<file path="src/rtl/song_window_fetcher.sv">
// rtl/song_window_fetcher.sv - reads current/previous block descriptors, then fetches up to WINDOW notes
// into a registered window returned over a valid/ack handshake.
module song_window_fetcher #(
    parameter int NOTE_W     = 16,
    parameter int ADDR_W     = 9,
    parameter int SIZE_W     = 3,
    parameter int WINDOW     = 4,
    parameter int NUM_BLOCKS = 32
) (
    input  logic                     clk,
    input  logic                     rst,
    input  logic                     req,
    input  logic [ADDR_W-1:0]        block_idx,
    output logic                     ready,
    output logic                     desc_en,
    output logic [ADDR_W-1:0]        desc_addr,
    input  logic [ADDR_W+SIZE_W-1:0] desc_rdata,
    output logic                     mem_en,
    output logic [ADDR_W-1:0]        mem_addr,
    input  logic [NOTE_W-1:0]        mem_rdata,
    output logic [WINDOW*NOTE_W-1:0] win_out,
    output logic [SIZE_W-1:0]        block_size,
    output logic [SIZE_W-1:0]        prev_size,
    output logic [ADDR_W-1:0]        start_addr,
    output logic                     truncated,
    output logic                     err,
    output logic                     valid,
    input  logic                     ack
);
    localparam int CNT_W  = $clog2(WINDOW + 1);
    localparam int LANE_W = (WINDOW > 1) ? $clog2(WINDOW) : 1;

    localparam logic [2:0] S_IDLE      = 3'd0;
    localparam logic [2:0] S_DESC_CUR  = 3'd1;
    localparam logic [2:0] S_DESC_PREV = 3'd2;
    localparam logic [2:0] S_FETCH     = 3'd3;
    localparam logic [2:0] S_DRAIN     = 3'd4;
    localparam logic [2:0] S_DONE      = 3'd5;

    logic [2:0]                         state_q, state_d;
    logic [ADDR_W-1:0]                  idx_q, idx_d;
    logic                               err_q, err_d;
    logic [ADDR_W-1:0]                  start_q, start_d;
    logic [SIZE_W-1:0]                  size_q, size_d;
    logic [SIZE_W-1:0]                  prev_q, prev_d;
    logic                               trunc_q, trunc_d;
    logic [CNT_W-1:0]                   n_q, n_d;
    logic [CNT_W-1:0]                   k_q, k_d;
    logic                               rd_pend_q, rd_pend_d;
    logic [LANE_W-1:0]                  rd_lane_q, rd_lane_d;
    logic [WINDOW-1:0][NOTE_W-1:0]      win_q, win_d;
    logic [SIZE_W-1:0]                  desc_size;

    assign desc_size = desc_rdata[SIZE_W-1:0];

    always_comb begin
        state_d   = state_q;
        idx_d     = idx_q;
        err_d     = err_q;
        start_d   = start_q;
        size_d    = size_q;
        prev_d    = prev_q;
        trunc_d   = trunc_q;
        n_d       = n_q;
        k_d       = k_q;
        rd_pend_d = 1'b0;
        rd_lane_d = rd_lane_q;
        win_d     = win_q;
        desc_en   = 1'b0;
        desc_addr = '0;
        mem_en    = 1'b0;
        mem_addr  = '0;
        case (state_q)
            S_IDLE: begin
                if (req) begin
                    idx_d   = block_idx;
                    err_d   = (32'(block_idx) >= NUM_BLOCKS);
                    win_d   = '0;
                    start_d = '0;
                    size_d  = '0;
                    prev_d  = '0;
                    trunc_d = 1'b0;
                    n_d     = '0;
                    k_d     = '0;
                    state_d = S_DESC_CUR;
                end
            end
            S_DESC_CUR: begin
                // Out-of-range index skips every RAM access and reports immediately.
                if (err_q) begin
                    state_d = S_DONE;
                end else begin
                    desc_en   = 1'b1;
                    desc_addr = idx_q;
                    state_d   = S_DESC_PREV;
                end
            end
            S_DESC_PREV: begin
                start_d = desc_rdata[ADDR_W+SIZE_W-1:SIZE_W];
                size_d  = desc_size;
                if (32'(desc_size) > WINDOW) begin
                    n_d     = CNT_W'(WINDOW);
                    trunc_d = 1'b1;
                end else begin
                    n_d     = CNT_W'(desc_size);
                end
                if (idx_q != '0) begin
                    desc_en   = 1'b1;
                    desc_addr = idx_q - ADDR_W'(1);
                end
                state_d = S_FETCH;
            end
            S_FETCH: begin
                // k is still 0 only on the entry cycle, when the previous descriptor arrives.
                if (k_q == '0) begin
                    prev_d = (idx_q != '0) ? desc_size : '0;
                end
                if (rd_pend_q) begin
                    win_d[rd_lane_q] = mem_rdata;
                end
                if (n_q == '0) begin
                    state_d = S_DRAIN;
                end else begin
                    mem_en    = 1'b1;
                    mem_addr  = start_q + ADDR_W'(k_q);
                    rd_pend_d = 1'b1;
                    rd_lane_d = LANE_W'(k_q);
                    k_d       = k_q + CNT_W'(1);
                    if (k_q == n_q - CNT_W'(1)) begin
                        state_d = S_DRAIN;
                    end
                end
            end
            S_DRAIN: begin
                if (rd_pend_q) begin
                    win_d[rd_lane_q] = mem_rdata;
                end
                state_d = S_DONE;
            end
            S_DONE: begin
                if (ack) begin
                    state_d = S_IDLE;
                end
            end
            default: state_d = S_IDLE;
        endcase
    end

    always_ff @(posedge clk) begin
        if (rst) begin
            state_q   <= S_IDLE;
            idx_q     <= '0;
            err_q     <= 1'b0;
            start_q   <= '0;
            size_q    <= '0;
            prev_q    <= '0;
            trunc_q   <= 1'b0;
            n_q       <= '0;
            k_q       <= '0;
            rd_pend_q <= 1'b0;
            rd_lane_q <= '0;
            win_q     <= '0;
        end else begin
            state_q   <= state_d;
            idx_q     <= idx_d;
            err_q     <= err_d;
            start_q   <= start_d;
            size_q    <= size_d;
            prev_q    <= prev_d;
            trunc_q   <= trunc_d;
            n_q       <= n_d;
            k_q       <= k_d;
            rd_pend_q <= rd_pend_d;
            rd_lane_q <= rd_lane_d;
            win_q     <= win_d;
        end
    end

    assign ready      = (state_q == S_IDLE);
    assign valid      = (state_q == S_DONE);
    assign win_out    = win_q;
    assign block_size = size_q;
    assign prev_size  = prev_q;
    assign start_addr = start_q;
    assign truncated  = trunc_q;
    assign err        = err_q;
endmodule

</file>
<file path="config.mk">
export PLATFORM = asap7
export DESIGN_NAME = song_window_fetcher
export DESIGN_NICKNAME = d
export VERILOG_FILES = /design/src/rtl/song_window_fetcher.sv
export SDC_FILE = /design/constraint.sdc
export NUM_CORES = 1
export LEC_CHECK = 0
export BUFFER_PORTS_ARGS = -buffer_cell BUFx2_ASAP7_75t_R
export CORE_UTILIZATION = 58
export CORNER = TC
export CTS_BUF_LIST = BUFx16f_ASAP7_75t_R
export DETAILED_ROUTE_END_ITERATION = 7
export PLACE_DENSITY = 0.87
export SLEW_MARGIN = 20
export SYNTH_ARGS = -nofsm -noshare
export SYNTH_HDL_FRONTEND = slang
export SYNTH_SLANG_ARGS = --single-unit
</file>
<file path="constraint.sdc">
# times in ps, capacitances in fF
create_clock -name clk -period 730 [get_ports clk]
set_input_delay 146 -clock clk [delete_from_list [all_inputs] [get_ports clk]]
set_output_delay 146 -clock clk [all_outputs]
set_load 1 [all_outputs]
</file>
==> qor_table.md <==
| Result | This run | Unit |
| --- | --- | --- |
| Dominant combinational cell family by area after synthesis | compound AO/OA/AOI/OAI gates | - |
| Number of setup violations in the final report | 0 | - |
| Complex-gate fraction of the synthesized area | 0.257 | - |
| Kind of start point of the critical path | register | - |
| Relative area change from synthesis to final layout | 18.5 | % |
| Area enclosed by the die boundary | 173 | µm² |
| Maximum fanout encountered on the critical timing path | 11 | - |
| Maximum clock path buffer count | 2 | - |
| Crit path capture type | output port | - |
| Length of routed wiring on M2 | 559 | µm |
| Worst hold slack after final layout | 67.5 | ps |
| Period minus WS final | 501 | ps |
| Routed via count | 5532 | - |
| Mean Syn Cell Area | 0.129 | µm² |
| Quantity of gates resized following cts | 0 | - |
| Cell family with the largest share of critical-path delay | buffers and inverters | - |
| Residual DRC | 0 | - |
| Leakage Power | 84.6 | nW |
| Die Width | 13.1 | µm |
| Outcome | complete, no violations | - |
| Critical-path top delay cell | DFFHQNx1 | - |
| Total overflow reported by the global router | 0 | - |
| Area of combinational cells with multiple inputs | 35.0 | µm² |
| Timing-limited maximum frequency | 1990 | MHz |
| Port Buf Inserts | 143 | - |
| Top flip-flop cell by instance count after synthesis | DFFHQNx1 | - |
| Routed len/inst | 2.01 | µm |
| Top library cells by usage in the layout, fill and taps aside | BUFx2 (143), DFFHQNx1 (101), INVx1 (94) | - |
| Worst Path Buf+Inv | 3 | - |
| Post-synthesis adder-cell area fraction | 0 | - |
| Library cell used as clock root buffer | BUFx16f | - |
| Synth unique cells | 36 | - |
| Overall power | 0.427 | mW |
| Mapped Area | 72.1 | µm² |
| Class of the worst hold path | reg2reg | - |
| Synth Warn # | 1 | - |
| Relative slew slack | 0.444 | - |
| Fraction of the yosys area taken by sequential cells | 0.409 | - |
| Clock transition time at the flip-flop clock pins of the worst setup and hold paths | 13 | ps |
| DRT antenna net count | 0 | - |
| Clock Skew | 3.48 | ps |
| Number of global-route vias before repair | 5146 | - |
| Number of violations reported at the end of detailed-routing iteration 0 | 100 | - |
| Site Rows | 40 | - |
| Slew at the pin with the worst max-slew slack | 178 | ps |
| Final net count | 721 | - |
| Hold-fix buffer count after cts | 0 | - |
| Largest net degree at the start of global routing | 67 | - |
| Clk sink count | 101 | - |
| Arrival time of the worst setup path | 355 | ps |
| Most common cell after layout, fill and taps aside | BUFx2 | - |
| Crit path kind | reg2out | - |
| Placeable core region | 120 | µm² |
| WL M4 | 160 | µm |
| Final TNS setup | 0 | ps |
| Number of setup buffers added after CTS | 0 | - |
| Gp weighted congestion | 0.555 | - |
| Part of the cycle the worst path needs | 0.687 | - |
| Area share of and/or/nand/nor cells after synthesis | 0.211 | - |
| CTS HTree Levels | 3 | - |
| Maximum ir drop on the vdd rail | 0.00369 | V |
| Share of final-layout standard cells stronger than drive strength 1 | 0.442 | - |
| Num ports | 144 | - |
| Number of hold violations in the final report | 0 | - |
| Wirelength, routed | 1.54 | mm |
| CTS tree | done | - |
| Delay of the slowest cell on the worst path | 86 | ps |
| Vias per inst | 7.23 | - |
| Async set or reset register ratio after synthesis | 0 | - |
| Post-synthesis cell count | 559 | - |
| Vertical die dimension | 13.1 | µm |
| Final Max Tran Viols | 0 | - |
| Xor and xnor fraction of the mapped netlist area | 0.0178 | - |
| Later-pin clock latency in the skew report | 49 | ps |
| Layout filler cell count | 556 | - |
| Diode insertion count for antenna repair | 0 | - |
| Critical path cell sequence | INVx3, OR4x1, INVx1, OAI21x1, AOI21x1, BUFx2 | - |
| Max cap viols | 0 | - |
| Net Count, Synth | 600 | - |
| Detailed-routed wire length on M3 | 751 | µm |
| Wire length of the first global-routing pass | 2.47 | mm |
| Setup repair after global routing missed its margin | false | - |
| Power per cell area | 5000 | nW/µm² |
| Half-perimeter wire length after placement | 1.13 | mm |
| Number of buffers created by CTS | 9 | - |
| Effective utilization at floorplan | 0.603 | - |
| Length of the first detailed-routing pass in iterations | 2 | - |
| GRT Total Usage | 0.108 | - |
| Footprint of the flip-flops and latches | 29.5 | µm² |
| Register bit count reported by yosys | 101 | - |
| Crit path required time | 584 | ps |
[cell usage after synthesis, drive strengths merged (2+ instances only)]
cell type / n / share of area
OA211: 19 / 0.031
AO22: 75 / 0.14
AO21: 14 / 0.018
BUF: 34 / 0.045
AND3: 15 / 0.018
OAI22: 3 / 0.0061
AND2: 83 / 0.10
NOR2: 18 / 0.022
XNOR2: 4 / 0.0089
OAI21: 11 / 0.018
INV: 98 / 0.060
OR2: 5 / 0.0061
OR4: 7 / 0.0099
NAND2: 26 / 0.032
XOR2: 4 / 0.0089
DFFHQN: 101 / 0.41
OR3: 7 / 0.0085
OA21: 11 / 0.016
AO32: 5 / 0.0081
OA22: 2 / 0.0040
AOI21: 8 / 0.013
AND4: 3 / 0.0045
[logic make-up (layout without fill, tap and decap cells)]
kind of cell           count (synthesis)  count (layout)
AO/OA/AOI/OAI                        151             151
flip-flops                           101             101
AND/OR/NAND/NOR                      167             167
XOR/XNOR                               8               8
buffers and inverters                132             258
[flip-flops by register name (all words and copies together) (netlist names)]
| register | flops |
|---|---|
| block_size | 3 |
| idx_q | 9 |
| win_out | 64 |
| n_q | 2 |
| prev_size | 3 |
| truncated | 1 |
| start_addr | 9 |
| state_q | 3 |
| k_q | 3 |
| rd_lane_q | 2 |
| err | 1 |
| rd_pend_q | 1 |
[cell type report]
cell class,count,area share
inverter,98,0.0512
tap,80,0.0273
sequential,101,0.345
timing repair buffer,144,0.123
clock buffer,9,0.0338
clock inverter,7,0.00939
multi-input combinational,326,0.410
[metal layers]
layer / vias to the layer above / GRT usage / share of wire
M7: - / 0 / 0
M5: 0 / 0.0377 / 0.044
M3: 389 / 0.221 / 0.49
M2: 2952 / 0.231 / 0.36
M1: 2103 / - / -
M4: 88 / 0.0359 / 0.10
M6: 0 / 0 / 0
[worst register-to-register path: stages (launching register included)]
cell      delay [ps]
DFFHQNx1          98
NAND3x2           42
INVx3             22
NAND2x1           87
NAND2x1           36
AO21x1            34
AOI21x1           12
[metrics by stage]
step	utilization	cell area (µm²)	cells	setup slack, ps
2_1_floorplan	-	72.1	559	337
3_3_place_gp	0.683	81.7	749	294
3_5_place_dp	0.683	81.7	749	287
4_1_cts	0.714	85.4	765	233
5_1_grt	0.714	85.4	765	221
6_report	0.714	85.4	765	229
[power breakdown]
group / leakage, nW / switching (mW) / total, mW / internal, mW
Clock: 5.28 / 0.0670 / 0.156 / 0.0892
Sequential: 22.2 / 0.0115 / 0.187 / 0.175
Combinational: 57.2 / 0.0467 / 0.0839 / 0.0371
[worst paths after layout]
check                                 start                         to  slack, ps  depth (start not counted)
setup / recovery    state_q[2]$_SDFFE_PP0P_                mem_addr[7]        229                          6
hold / removal    prev_size[0]$_SDFFE_PP0P_  prev_size[0]$_SDFFE_PP0P_         67                          2
setup reg to reg    state_q[1]$_SDFFE_PP0P_        k_q[2]$_SDFFE_PP0P_        385                          6
hold reg to reg   prev_size[0]$_SDFFE_PP0P_  prev_size[0]$_SDFFE_PP0P_         67                          2
Power figures use the tool's default switching activity.
